<file path="config.mk">
export PLATFORM = asap7
export DESIGN_NAME = axil_wr_router
export DESIGN_NICKNAME = d
export VERILOG_FILES = /design/src/rtl/axil_wr_router.sv
export SDC_FILE = /design/constraint.sdc
export NUM_CORES = 1
export LEC_CHECK = 0
export BUFFER_PORTS_ARGS = -buffer_cell BUFx2_ASAP7_75t_R
export CAP_MARGIN = 30
export CORE_MARGIN = 2
export CORE_UTILIZATION = 46
export CORNER = BC
export DETAILED_ROUTE_END_ITERATION = 12
export PLACE_DENSITY = 0.95
export RECOVER_POWER = 100
export SKIP_CTS_REPAIR_TIMING = 1
export SLEW_MARGIN = 10
export SYNTH_ARGS = -nofsm -noshare
export SYNTH_HDL_FRONTEND = slang
export SYNTH_SLANG_ARGS = --single-unit
export TNS_END_PERCENT = 10
</file>
<file path="constraint.sdc">
# times in ps, capacitances in fF
create_clock -name aclk -period 560 [get_ports aclk]
set_input_delay 84 -clock aclk [delete_from_list [all_inputs] [get_ports aclk]]
set_output_delay 84 -clock aclk [all_outputs]
set_load 2 [all_outputs]
</file>
<file path="src/rtl/axil_wr_router.sv">
// Transaction-locked AXI4-Lite write router: one master fanned out to NUMBER_SLAVE slaves, local DECERR for unmapped space.
// Optional slave watchdog enabled by defining AXIL_WR_TIMEOUT_EN.
module axil_wr_router #(
  parameter int NUMBER_SLAVE   = 8,
  parameter int AXI_DATA_WIDTH = 32,
  parameter int AXI_ADDR_WIDTH = 32,
  parameter int SLAVE_SEL_LSB  = 16,
  parameter int TIMEOUT_CYCLES = 256
) (
  input  logic                          aclk,
  input  logic                          aresetn,
  input  logic [AXI_ADDR_WIDTH-1:0]     m_axil_awaddr,
  input  logic                          m_axil_awvalid,
  output logic                          m_axil_awready,
  input  logic [AXI_DATA_WIDTH-1:0]     m_axil_wdata,
  input  logic [AXI_DATA_WIDTH/8-1:0]   m_axil_wstrb,
  input  logic                          m_axil_wvalid,
  output logic                          m_axil_wready,
  output logic [1:0]                    m_axil_bresp,
  output logic                          m_axil_bvalid,
  input  logic                          m_axil_bready,
  output logic [AXI_ADDR_WIDTH-1:0]     s_axil_awaddr,
  output logic [NUMBER_SLAVE-1:0]       s_axil_awvalid,
  input  logic [NUMBER_SLAVE-1:0]       s_axil_awready,
  output logic [AXI_DATA_WIDTH-1:0]     s_axil_wdata,
  output logic [AXI_DATA_WIDTH/8-1:0]   s_axil_wstrb,
  output logic [NUMBER_SLAVE-1:0]       s_axil_wvalid,
  input  logic [NUMBER_SLAVE-1:0]       s_axil_wready,
  input  logic [1:0]                    s_axil_bresp [NUMBER_SLAVE],
  input  logic [NUMBER_SLAVE-1:0]       s_axil_bvalid,
  output logic [NUMBER_SLAVE-1:0]       s_axil_bready
);

  localparam int SELW = (NUMBER_SLAVE > 1) ? $clog2(NUMBER_SLAVE) : 1;
  localparam int IDXW = AXI_ADDR_WIDTH - SLAVE_SEL_LSB;

  if (NUMBER_SLAVE < 1 || TIMEOUT_CYCLES < 2) begin : g_param_check
    $error("axil_wr_router: NUMBER_SLAVE must be >= 1 and TIMEOUT_CYCLES >= 2");
  end

  typedef enum logic [1:0] {ST_IDLE, ST_AW, ST_W, ST_B} state_t;

  state_t                    state, state_next;
  logic [SELW-1:0]           sel;
  logic                      local_rsp;
  logic [1:0]                resp;
  logic [AXI_ADDR_WIDTH-1:0] awaddr_q;

  logic                      load;
  logic                      timeout;
  logic                      expire;

  logic [IDXW-1:0]           idx;
  logic [31:0]               idx_ext;
  logic                      in_range;

  logic [NUMBER_SLAVE-1:0]   sel_onehot;
  logic                      sel_awready;
  logic                      sel_wready;
  logic                      sel_bvalid;
  logic [1:0]                sel_bresp;

  assign idx      = m_axil_awaddr[AXI_ADDR_WIDTH-1:SLAVE_SEL_LSB];
  assign idx_ext  = 32'(idx);
  assign in_range = idx_ext < 32'(NUMBER_SLAVE);

  assign s_axil_awaddr = awaddr_q;
  assign s_axil_wdata  = m_axil_wdata;
  assign s_axil_wstrb  = m_axil_wstrb;

  // Loop-compare decode keeps non-power-of-two slave counts free of out-of-range indexing.
  always_comb begin
    sel_onehot  = '0;
    sel_awready = 1'b0;
    sel_wready  = 1'b0;
    sel_bvalid  = 1'b0;
    sel_bresp   = 2'b00;
    for (int unsigned i = 0; i < NUMBER_SLAVE; i++) begin
      if (sel == SELW'(i)) begin
        sel_onehot[i] = 1'b1;
        sel_awready   = s_axil_awready[i];
        sel_wready    = s_axil_wready[i];
        sel_bvalid    = s_axil_bvalid[i];
        sel_bresp     = s_axil_bresp[i];
      end
    end
  end

  always_comb begin
    state_next     = state;
    load           = 1'b0;
    timeout        = 1'b0;
    m_axil_awready = 1'b0;
    m_axil_wready  = 1'b0;
    m_axil_bvalid  = 1'b0;
    m_axil_bresp   = 2'b00;
    s_axil_awvalid = '0;
    s_axil_wvalid  = '0;
    s_axil_bready  = '0;
    case (state)
      ST_IDLE: begin
        m_axil_awready = aresetn;
        if (m_axil_awvalid) begin
          load       = 1'b1;
          state_next = in_range ? ST_AW : ST_W;
        end
      end
      ST_AW: begin
        s_axil_awvalid = sel_onehot;
        if (sel_awready) begin
          state_next = ST_W;
        end else if (expire) begin
          timeout    = 1'b1;
          state_next = ST_W;
        end
      end
      ST_W: begin
        if (local_rsp) begin
          m_axil_wready = 1'b1;
          if (m_axil_wvalid) state_next = ST_B;
        end else begin
          s_axil_wvalid = sel_onehot & {NUMBER_SLAVE{m_axil_wvalid}};
          m_axil_wready = sel_wready;
          if (m_axil_wvalid && sel_wready) state_next = ST_B;
          else if (expire) timeout = 1'b1;
        end
      end
      ST_B: begin
        if (local_rsp) begin
          m_axil_bvalid = 1'b1;
          m_axil_bresp  = resp;
          if (m_axil_bready) state_next = ST_IDLE;
        end else begin
          m_axil_bvalid = sel_bvalid;
          m_axil_bresp  = sel_bresp;
          s_axil_bready = sel_onehot & {NUMBER_SLAVE{m_axil_bready}};
          if (sel_bvalid && m_axil_bready) state_next = ST_IDLE;
          else if (expire) timeout = 1'b1;
        end
      end
      default: state_next = ST_IDLE;
    endcase
  end

  always_ff @(posedge aclk or negedge aresetn) begin
    if (!aresetn) begin
      state     <= ST_IDLE;
      sel       <= '0;
      local_rsp <= 1'b0;
      resp      <= 2'b00;
      awaddr_q  <= '0;
    end else begin
      state <= state_next;
      if (load) begin
        awaddr_q  <= m_axil_awaddr;
        sel       <= SELW'(idx);
        local_rsp <= !in_range;
        resp      <= in_range ? 2'b00 : 2'b11;
      end else if (timeout) begin
        local_rsp <= 1'b1;
        resp      <= 2'b10;
      end
    end
  end

`ifdef AXIL_WR_TIMEOUT_EN
  localparam int CNTW = $clog2(TIMEOUT_CYCLES);

  logic [CNTW-1:0] cnt;
  logic            count_en;
  logic            slave_hs;

  // Counting only while the master is ready means a stalling master never triggers the watchdog.
  always_comb begin
    count_en = 1'b0;
    slave_hs = 1'b0;
    case (state)
      ST_AW: begin
        count_en = 1'b1;
        slave_hs = sel_awready;
      end
      ST_W: begin
        count_en = !local_rsp && m_axil_wvalid;
        slave_hs = sel_wready;
      end
      ST_B: begin
        count_en = !local_rsp && m_axil_bready;
        slave_hs = sel_bvalid;
      end
      default: ;
    endcase
  end

  assign expire = count_en && !slave_hs && (cnt == CNTW'(TIMEOUT_CYCLES - 1));

  always_ff @(posedge aclk or negedge aresetn) begin
    if (!aresetn) cnt <= '0;
    else if (state_next != state) cnt <= '0;
    else if (count_en) cnt <= cnt + CNTW'(1);
  end
`else
  assign expire = 1'b0;
`endif

endmodule

</file>
## Word-level counts from Yosys, hierarchy flattened

Index checks and enable logic that the tools add are counted.

- Output and inout port bits: 97
- Bits of input ports: 113
- Register bits after elaboration: 40

- Bitwise logic cells: 2
- Muxes and demuxes: 67
- Order comparisons: 1
- Reductions and logical operators: 6
- Equality and inequality tests: 16

Operator list:

| kind | count |
|---|---|
| $mux 2 | 21 |
| $mux 1 | 40 |
| $mux 8 | 5 |
| $and 8x8->8 | 2 |
| $lt 16x4->1 const B | 1 |
| $eq 3x3->1 const B | 4 |
| $ne 3x3->1 const B | 4 |
| $pmux 2 s4 | 1 |
| $eq 3x2->1 const B | 2 |
| $reduce_and 6->1 | 1 |
| $eq 2x2->1 const B | 2 |
| $ne 2x2->1 const B | 2 |
| $eq 3x1->1 const B | 1 |
| $logic_not 3->1 | 1 |
| $eq 2x1->1 const B | 1 |
| $logic_and 1x1->1 | 2 |
| $logic_not 2->1 | 1 |
| $logic_not 1->1 | 1 |

## Longest topological paths before layout

Gate-level depths: netlist of the first run.

- Depth in word-level cells: 13
- Gate-level depth with buffers: 7
- Depth with buffers taken out: 6

## Least setup slack after synthesis of the first run

OpenSTA, ideal clock, no wires.

- Path kind: register to output
- Start point: register sel[1]
- End point: output port m_axil_bresp[0]
- Buffers on the path: 2
- Stages on the path, launching flop included: 8
- Slack: 296.2 ps
- Arrival time: 179.8 ps
- Path through: DFFASRHQNx1 BUFx6f BUFx3 AND2x2 AO21x1 AO32x1 AO221x1 OA21x2

- Longest elaborated chain between the ends: 11
- Elaborated cells on any way between the ends: 18
- Those cells by class: eq/ne (7); mux (10); reduce/logical (1)

RTL lines:

| element | line | text |
|---|---|---|
| start, declared | 44 | `logic [SELW-1:0] sel;` |
| start signal, assigned | 156 | `sel <= SELW'(idx);` |
| $logic_not 3->1 | 79 | `if (sel == SELW'(i)) begin` |
| $mux 2 (7 in a row) | 79 |  |
| $mux 2 * | 79 |  |
| $mux 2 * | 129 | `if (local_rsp) begin` |
| $mux 2 * | 100 | `case (state)` |
| end, declared | 19 | `output logic [1:0] m_axil_bresp,` |

Every way passes the cells marked *; elsewhere a longest branch is shown, timed or not.

## Worst setup path after layout of the first run

Same ends and word-level chain as after synthesis.

==> impl_metrics.json, run 1 <==
{
  "use_m3_pct": 12.9,
  "worstPathMaxFanout": 21,
  "final_nets": 542,
  "start_kind": "flop",
  "hold_class": "flop to flop",
  "viasPerCell": 6.36,
  "start_util_pct": 47.3,
  "cap_violations": 0,
  "wl_m3_um": 439,
  "vias": 3137,
  "synth.ff_latch_count": 35,
  "grt_pass1_vias": 2984,
  "area.growth.synth_to_final_pct": 27.7,
  "place.gp.congestion": 0.584,
  "synth.top_cells.by_area": "DFFASRHQNx1 37%, AO21x1 11%, BUFx2 9.0%",
  "synth_area_per_cell_um2": 0.118,
  "period_needed_ps": 389,
  "clockBufferDepth": 2,
  "worstSetupEndpointType": "output pin",
  "wl_per_cell_um": 2.06,
  "htreeDepth": 2,
  "syn-instance-count": 302,
  "first_pass_iters": 2,
  "die_w_um": 12.8,
  "grt_max_degree": 67,
  "clk-insertion-delay-late_ps": 37,
  "drv_slew": 0,
  "yosys_warnings": 1,
  "die_height_um": 12.8,
  "rsz0062_at_grt": "no",
  "worst_pin_slew_ps": 189,
  "drt-initial-drc-count": 75,
  "grt-busiest-layer": "M2",
  "grt_usage_pct": 7.23,
  "hold_violations": 0,
  "dieArea_um2": 164,
  "fin_crit_sh_pct": 69.5,
  "port_buffers": 137,
  "wl_m2_um": 320,
  "cts_buffers": 5,
  "relSlewSlack_pct": 41.0,
  "power_uw": 631,
  "outcome": "finished clean",
  "fillCellCount": 431,
  "rows": 32,
  "synth_seq_area_share_pct": 37.1,
  "clkTransAtPathRegs_ps": 24,
  "hp-start": "s_axil_awaddr[30]",
  "crit_type": "flop to output pin",
  "ant_nets": 0,
  "skew_ps": 3.34,
  "crit_start": "sel[1]",
  "wl_m4_um": 127,
  "clock-sinks": 35,
  "static-leakage-power_uw": 0.0228,
  "drive_gt1_share_pct": 42.9,
  "max_freq_ghz": 2.57,
  "seq_area_um2": 13.3,
  "worst_ir_drop_vdd_v": 0.00281,
  "crit_required_ps": 476,
  "ios": 210,
  "core_area_um2": 75.6,
  "wl_um": 1020,
  "yosysTopAreaCell": "DFFASRHQNx1",
  "pwr_density_cell_nw_per_um2": 13800,
  "cts_tree": "done",
  "place_ws_ps": 220,
  "gr-total-overflow": 0,
  "gr-usage-m4_pct": 4.23,
  "drc": 0,
  "yosysUniqueCellTypes": 28,
  "setup_viol_count_final": 0,
  "synth.top_cell.area_share_pct": 37.1,
  "arrival_ps": 305,
  "grtUsagem2_pct": 13.5,
  "setup_tns_ps": 0,
  "reg2reg_from": "state[1]",
  "multi_input_area_um2": 16.4,
  "root_buffer": "BUFx2",
  "num_antenna_cells": 0,
  "setup_ws_ps": 171,
  "whs_ps": 53.5,
  "grt_pass1_wl_um": 1540,
  "hpwl_um": 843,
  "netlist_area_um2": 35.8
}
## sequential cells by signal, summed over array words and instances, names as in the netlist
register,count
resp,1
s_axil_awaddr,30
sel,2
state,2
## through the flow
| stage | utilization [%] | instances | cell area, µm² |
|---|---|---|---|
| 2_1_floorplan | - | 336 | 37.2 |
| 3_3_place_gp | 59.5 | 485 | 45.0 |
| 3_5_place_dp | 59.5 | 485 | 45.0 |
| 4_1_cts | 60.5 | 492 | 45.7 |
| 5_1_grt | 60.4 | 493 | 45.7 |
| 6_report | 60.4 | 493 | 45.7 |
## logic make-up (layout without fill, tap and decap cells)
family	count (synthesis)	after routing	share of synthesized area, %
buffers and inverters	92	185	16.6
AO/OA/AOI/OAI	65	65	17.9
flip-flops	35	35	37.1
other	1	35	0.122
AND/OR/NAND/NOR	109	109	28.3
## per-layer routing
metal / part of all wire (%) / vias up
M7: 0 / -
M6: 0.20 / 0
M4: 12 / 143
M5: 12 / 16
M3: 43 / 246
M2: 31 / 1565
M1: - / 1167
## cells in the final DEF (no fill, tap or decap)
cell type and n:
AND2x2 26, AND3x1 25, AND4x1 1, AND4x2 4
AO21x1 45, AO221x1 5, AO22x1 1, AO32x1 3
AOI21x1 2, AOI22x1 1, BUFx12 1, BUFx2 143
BUFx8 1, DFFASRHQNx1 35, INVx1 40, NAND2x1 6
NAND3x1 1, NOR2x1 35, NOR3x2 1, OA211x2 3
OA21x2 5, OR3x1 5, OR4x1 5, TIEHIx1 35
## power by group
| part | total (µW) | switching [µW] | internal [µW] |
|---|---|---|---|
| registers | 225 | 63.9 | 161 |
| logic | 344 | 167 | 178 |
| clock network | 62.5 | 30.4 | 32.1 |
## worst paths after layout
check                           cells past startpoint  slack [ps]                 to
worst max-delay path                                6         171    m_axil_bresp[0]
worst min-delay path                                2          53  s_axil_awaddr[30]
worst max register to register                      4         268  s_axil_awaddr[10]
worst min register to register                      2          53  s_axil_awaddr[30]
max in group asynchronous                           1         471  s_axil_awaddr[18]
min in group asynchronous                           1          62   s_axil_awaddr[0]
## final cells by class
type | instances | share of cell area [%]
inverters | 40 | 3.83
repair buffers | 138 | 22.0
multi-input cells | 174 | 35.9
well taps | 64 | 4.09
flip-flops and latches | 35 | 29.1
clock buffers | 7 | 1.69
tie cells | 35 | 3.35
## Yosys cell counts
master       instances
TIEHIx1              1
INVx2                1
NOR2x1              35
NOR3x2               1
OR4x1                5
AO22x1               1
INVx1               38
AND3x1              25
AO221x1              5
DFFASRHQNx1         35
AND2x6               1
NAND2x1              6
BUFx6f               4
INVx3                1
OA21x2               5
AOI22x1              1
AO21x2               1
OR3x1                5
OA211x2              3
BUFx2               44
AND2x2              25
AO32x1               3
AND4x2               4
BUFx3                4
NAND3x1              1
AOI21x1              2
AND4x1               1
AO21x1              44
## worst max-delay path, cell delays in order (launching register included)
cell and delay, ps:
DFFASRHQNx1 97, INVx1 55, AND3x1 31, AO32x1 25, AO221x1 22, OA21x2 17, BUFx2 15
Power figures use the tool's default switching activity.
==> run 2: changes to the inputs <==
--- a/config.mk
+++ b/config.mk
@@ -8,10 +8,10 @@
 export BUFFER_PORTS_ARGS = -buffer_cell BUFx2_ASAP7_75t_R
 export CAP_MARGIN = 30
 export CORE_MARGIN = 2
-export CORE_UTILIZATION = 46
+export CORE_UTILIZATION = 39
 export CORNER = BC
 export DETAILED_ROUTE_END_ITERATION = 12
-export PLACE_DENSITY = 0.95
+export PLACE_DENSITY = 0.91
 export RECOVER_POWER = 100
 export SKIP_CTS_REPAIR_TIMING = 1
 export SLEW_MARGIN = 10
==> constraint.sdc (replaced) <==
# times in ps, capacitances in fF
create_clock -name aclk -period 335 [get_ports aclk]
set_input_delay 50.25 -clock aclk [delete_from_list [all_inputs] [get_ports aclk]]
set_output_delay 50.25 -clock aclk [all_outputs]
set_load 2 [all_outputs]
==> run 2 against run 1 <==
Effect of this change: clock power up 76%; die area up 12%; worst setup slack worse by 150 ps; sequential share of layout area down 0.36 points; utilization down 7.4 points; flip-flop and latch count unchanged; final area up 1.2%; global-route usage down 0.30 points; via count up 1.4%; largest cell class unchanged; largest power group unchanged.
==> impl_metrics.json, run 2 (synthesis gave the netlist of run 1 again) <==
{
  "fillCellCount": 474,
  "root_buffer": "BUFx2",
  "wl_m4_um": 155,
  "vias": 3181,
  "seq_area_um2": 13.3,
  "setup_viol_count_final": 0,
  "area.growth.synth_to_final_pct": 29.3,
  "wl_um": 1090,
  "port_buffers": 137,
  "relSlewSlack_pct": 30.0,
  "final_cell_mix": "146 x BUFx2, 44 x AO21x1, 38 x INVx1",
  "clock-sinks": 35,
  "dieArea_um2": 184,
  "place.gp.congestion": 0.587,
  "drt-initial-drc-count": 72,
  "rows": 34,
  "viasPerCell": 6.32,
  "largest_reg_flops": 30,
  "fin_crit_sh_pct": 92.5,
  "hold_violations": 0,
  "swShare_pct": 41.2,
  "static-leakage-power_uw": 0.0232,
  "cpPeakStageDelay_ps": 70,
  "cts_buffers": 5,
  "grt_max_degree": 36,
  "multi_input_area_um2": 16.3,
  "power_switching_uw": 439,
  "worstPathMaxFanout": 12,
  "grt_pass1_wl_um": 1610,
  "worst_ir_drop_vdd_v": 0.00478,
  "cts_tree": "done",
  "skew_ps": 3.99,
  "crit_chain": "BUFx6f -> AND2x2 -> AO32x1 -> OR3x1 -> OR3x1 -> AND2x2 -> BUFx2",
  "htreeDepth": 2,
  "ant_nets": 0,
  "p_seq_share_pct": 33.4,
  "setup_tns_ps": 0,
  "drive_gt1_share_pct": 44.1,
  "first_pass_iters": 3,
  "wl_per_cell_um": 2.17,
  "start_kind": "flop",
  "start_util_pct": 41.0,
  "hold_class": "input pin to flop",
  "ios": 210,
  "wl_m2_um": 312,
  "p_int_uw": 628,
  "clk-insertion-delay-late_ps": 39,
  "core_area_um2": 87.2,
  "p_clk_share_pct": 10.3,
  "final_nets": 547,
  "die_w_um": 13.6,
  "wl_m3_um": 471,
  "critPathSlowestCell": "DFFASRHQNx1",
  "crit_type": "flop to output pin",
  "pwr_density_cell_nw_per_um2": 23100,
  "grt_usage_pct": 6.93,
  "period_needed_ps": 310,
  "setup_ws_ps": 25.0,
  "place_ws_ps": 74.9,
  "drc": 0,
  "layout_commonest_cell": "BUFx2",
  "worstSetupEndpointType": "output pin",
  "hpwl_um": 923,
  "p_comb_share_pct": 56.4,
  "max_freq_ghz": 3.23,
  "worst_pin_slew_ps": 224,
  "cap_violations": 0,
  "power_uw": 1070,
  "num_antenna_cells": 0,
  "drv_slew": 0,
  "top_layer": "M6",
  "clockBufferDepth": 2,
  "clkTransAtPathRegs_ps": 26,
  "die_height_um": 13.6,
  "outcome": "finished clean",
  "grt_pass1_vias": 3064,
  "arrival_ps": 260,
  "crit_required_ps": 285,
  "rsz0062_at_grt": "no",
  "gr-total-overflow": 0
}
==> run 2: final cells by class <==
cell class / instances / share of cell area [%]
multi-input cells: 174 / 35.2
flip-flops and latches: 35 / 28.7
repair buffers: 143 / 22.7
well taps: 68 / 4.29
inverters: 40 / 3.88
tie cells: 35 / 3.31
clock buffers: 7 / 1.67
clock inverters: 1 / 0.158
==> run 2: worst paths after layout <==
path                              startpoint                end  slack (ps)  cells past startpoint
min in group asynchronous            aresetn  s_axil_awaddr[22]          41                      2
hold reg to reg             s_axil_awaddr[5]   s_axil_awaddr[5]          54                      2
hold / removal             m_axil_awaddr[14]  s_axil_awaddr[14]          21                      2
setup / recovery                      sel[1]      m_axil_bvalid          25                      7
setup reg to reg                    state[1]  s_axil_awaddr[31]          58                      3
max in group asynchronous            aresetn            resp[0]         264                      2
==> run 2: per-layer routing <==
metal  up-vias  track usage (%)
M1        1179                -
M2        1560             12.6
M3         265             12.5
M6           0            0.604
M7           -                0
M4         155             4.22
M5          22             4.79
==> run 2: metrics by stage <==
stage | hold slack (ps) | utilization (%) | instance area (µm²) | instances
after floorplan | 33.3 | - | 37.2 | 336
after global placement | 52.8 | 52.3 | 45.7 | 495
after detailed placement | 52.8 | 52.3 | 45.7 | 495
after CTS | 21.1 | 53.3 | 46.5 | 503
after global routing | 18.3 | 53.0 | 46.2 | 503
final | 20.7 | 53.0 | 46.2 | 503
==> run 2: power by group through the flow <==
stage / clock, µW / combinational [µW] / sequential [µW]
final: 110 / 601 / 356
after CTS: 111 / 613 / 359
after floorplan: 0 / 509 / 333
after global placement: 0 / 603 / 361
after global routing: 116 / 635 / 363
after detailed placement: 0 / 611 / 363
==> run 2: worst max-delay path, delay by kind of cell (launching register included) <==
family	cells	cell delay, ps
and+or+nand+nor	4	80
DFF	1	70
buffers and inverters	2	42
AOI/OAI and AO/OA	1	25
==> run 3: changes to the inputs <==
--- a/config.mk
+++ b/config.mk
@@ -13,6 +13,7 @@
 export DETAILED_ROUTE_END_ITERATION = 12
 export PLACE_DENSITY = 0.91
 export RECOVER_POWER = 100
+export SETUP_SLACK_MARGIN = 40.0
 export SKIP_CTS_REPAIR_TIMING = 1
 export SLEW_MARGIN = 10
 export SYNTH_ARGS = -nofsm -noshare
==> run 3 against run 2 <==
Effect of this change: power is 3.0% higher; global-route usage is the same; clock-buffer cell count did not move; combinational power grew 9.2%; flip-flop and latch count stayed put; via count rose by 0.69%; non-clock buffer count increased by 7; utilization increased by 0.95 points; final cell count up 1.4%.
==> impl_metrics.json, run 3 (synthesis gave the netlist of run 1 again) <==
{
  "outcome": "finished clean",
  "num_antenna_cells": 0,
  "viasPerCell": 6.28,
  "drt-initial-drc-count": 61,
  "final_nets": 554,
  "setup_tns_ps": 0,
  "cts_tree": "done",
  "wl_per_cell_um": 2.15,
  "largest_reg_flops": 30,
  "pwr_density_cell_nw_per_um2": 23400,
  "die_height_um": 13.6,
  "gr-total-overflow": 0,
  "worst_ir_drop_vdd_v": 0.00479,
  "wl_um": 1100,
  "hpwl_um": 923,
  "worst_pin_slew_ps": 224,
  "first_pass_iters": 4,
  "multi_input_area_um2": 16.5,
  "drive_gt1_share_pct": 44.8,
  "vias": 3203,
  "period_needed_ps": 300,
  "start_util_pct": 41.0,
  "area.growth.synth_to_final_pct": 31.6,
  "grt_pass1_wl_um": 1610,
  "critPathSlowestCell": "DFFASRHQNx1",
  "cap_violations": 0,
  "grt_pass1_vias": 3064,
  "use_m3_pct": 12.5,
  "grt_usage_pct": 6.93,
  "clk-insertion-delay-late_ps": 39,
  "power_uw": 1100,
  "clockBufferDepth": 2,
  "drc": 0,
  "die_w_um": 13.6,
  "hp-start": "m_axil_awaddr[14]",
  "ant_nets": 0,
  "critPathBufInv": 3,
  "crit_chain": "BUFx2 -> INVx1 -> AND3x1 -> AO32x1 -> AO221x1 -> OA21x2 -> BUFx2",
  "start_kind": "flop",
  "max_freq_ghz": 3.33,
  "rows": 34,
  "grt_max_degree": 36,
  "worstSetupEndpointType": "output pin",
  "port_buffers": 137,
  "grtUsagem2_pct": 12.6,
  "relSlewSlack_pct": 30.0,
  "fillCellCount": 478,
  "place.gp.congestion": 0.587,
  "drv_slew": 0,
  "ios": 210,
  "root_buffer": "BUFx2",
  "seq_area_um2": 13.3,
  "setup_viol_count_final": 0,
  "clkTransAtPathRegs_ps": 26,
  "cts_buffers": 5,
  "hold_violations": 0,
  "worstPathMaxFanout": 12,
  "clock-sinks": 35,
  "htreeDepth": 2,
  "skew_ps": 3.97,
  "core_area_um2": 87.2,
  "crit_required_ps": 285,
  "cpPeakStageDelay_ps": 49,
  "crit_type": "flop to output pin",
  "final_cell_mix": "147 x BUFx2, 44 x AO21x1, 40 x INVx1",
  "crit_start": "sel[1]",
  "hold_class": "input pin to flop",
  "layout_commonest_cell": "BUFx2",
  "cpLargestDelayFamily": "buffers and inverters",
  "grt-busiest-layer": "M2",
  "gr-usage-m4_pct": 4.22,
  "static-leakage-power_uw": 0.0240,
  "arrival_ps": 250,
  "reg2reg_from": "state[1]",
  "fin_crit_sh_pct": 89.6,
  "cpMostUsedCell": "BUFx2",
  "rsz0062_at_grt": "no",
  "dieArea_um2": 184
}
[run 3: power breakdown]
group          switching (µW)  internal (µW)  total, µW
registers                65.2            268        334
logic                     328            328        656
clock network            54.9           55.3        110
[run 3: worst paths after layout]
| check | to | slack, ps | cells past startpoint |
|---|---|---|---|
| min | s_axil_awaddr[14] | 21 | 2 |
| max | m_axil_bresp[0] | 35 | 7 |
| max in group asynchronous | resp[0] | 265 | 2 |
| min in group asynchronous | s_axil_awaddr[22] | 41 | 2 |
| max reg2reg | s_axil_awaddr[31] | 57 | 3 |
| min reg2reg | s_axil_awaddr[4] | 53 | 2 |
[run 3: routing by layer]
| layer | part of all wire, % | vias up | wire, µm |
|---|---|---|---|
| M1 | - | 1192 | - |
| M6 | 0.73 | 0 | 8 |
| M3 | 43 | 278 | 472 |
| M5 | 13 | 22 | 140 |
| M7 | 0 | - | 0 |
| M2 | 28 | 1554 | 312 |
| M4 | 15 | 157 | 160 |
[run 3: area by class of cell]
type | instances | share of cell area, %
clock buffers | 7 | 1.64
clock inverters | 1 | 0.155
inverters | 40 | 3.72
multi-input cells | 174 | 35.1
flip-flops and latches | 35 | 28.2
well taps | 68 | 4.21
tie cells | 35 | 3.25
repair buffers | 150 | 23.7
[run 3: stage by stage]
stage	setup WS, ps	instance area [µm²]	hold WS, ps	utilization [%]	instances
6_report	34.8	47.0	20.7	53.9	510
4_1_cts	29.5	46.5	21.1	53.3	503
3_3_place_gp	78.1	45.7	52.8	52.3	495
5_1_grt	28.1	47.0	18.3	53.9	510
2_1_floorplan	105	37.2	33.3	-	336
3_5_place_dp	74.9	45.7	52.8	52.3	495
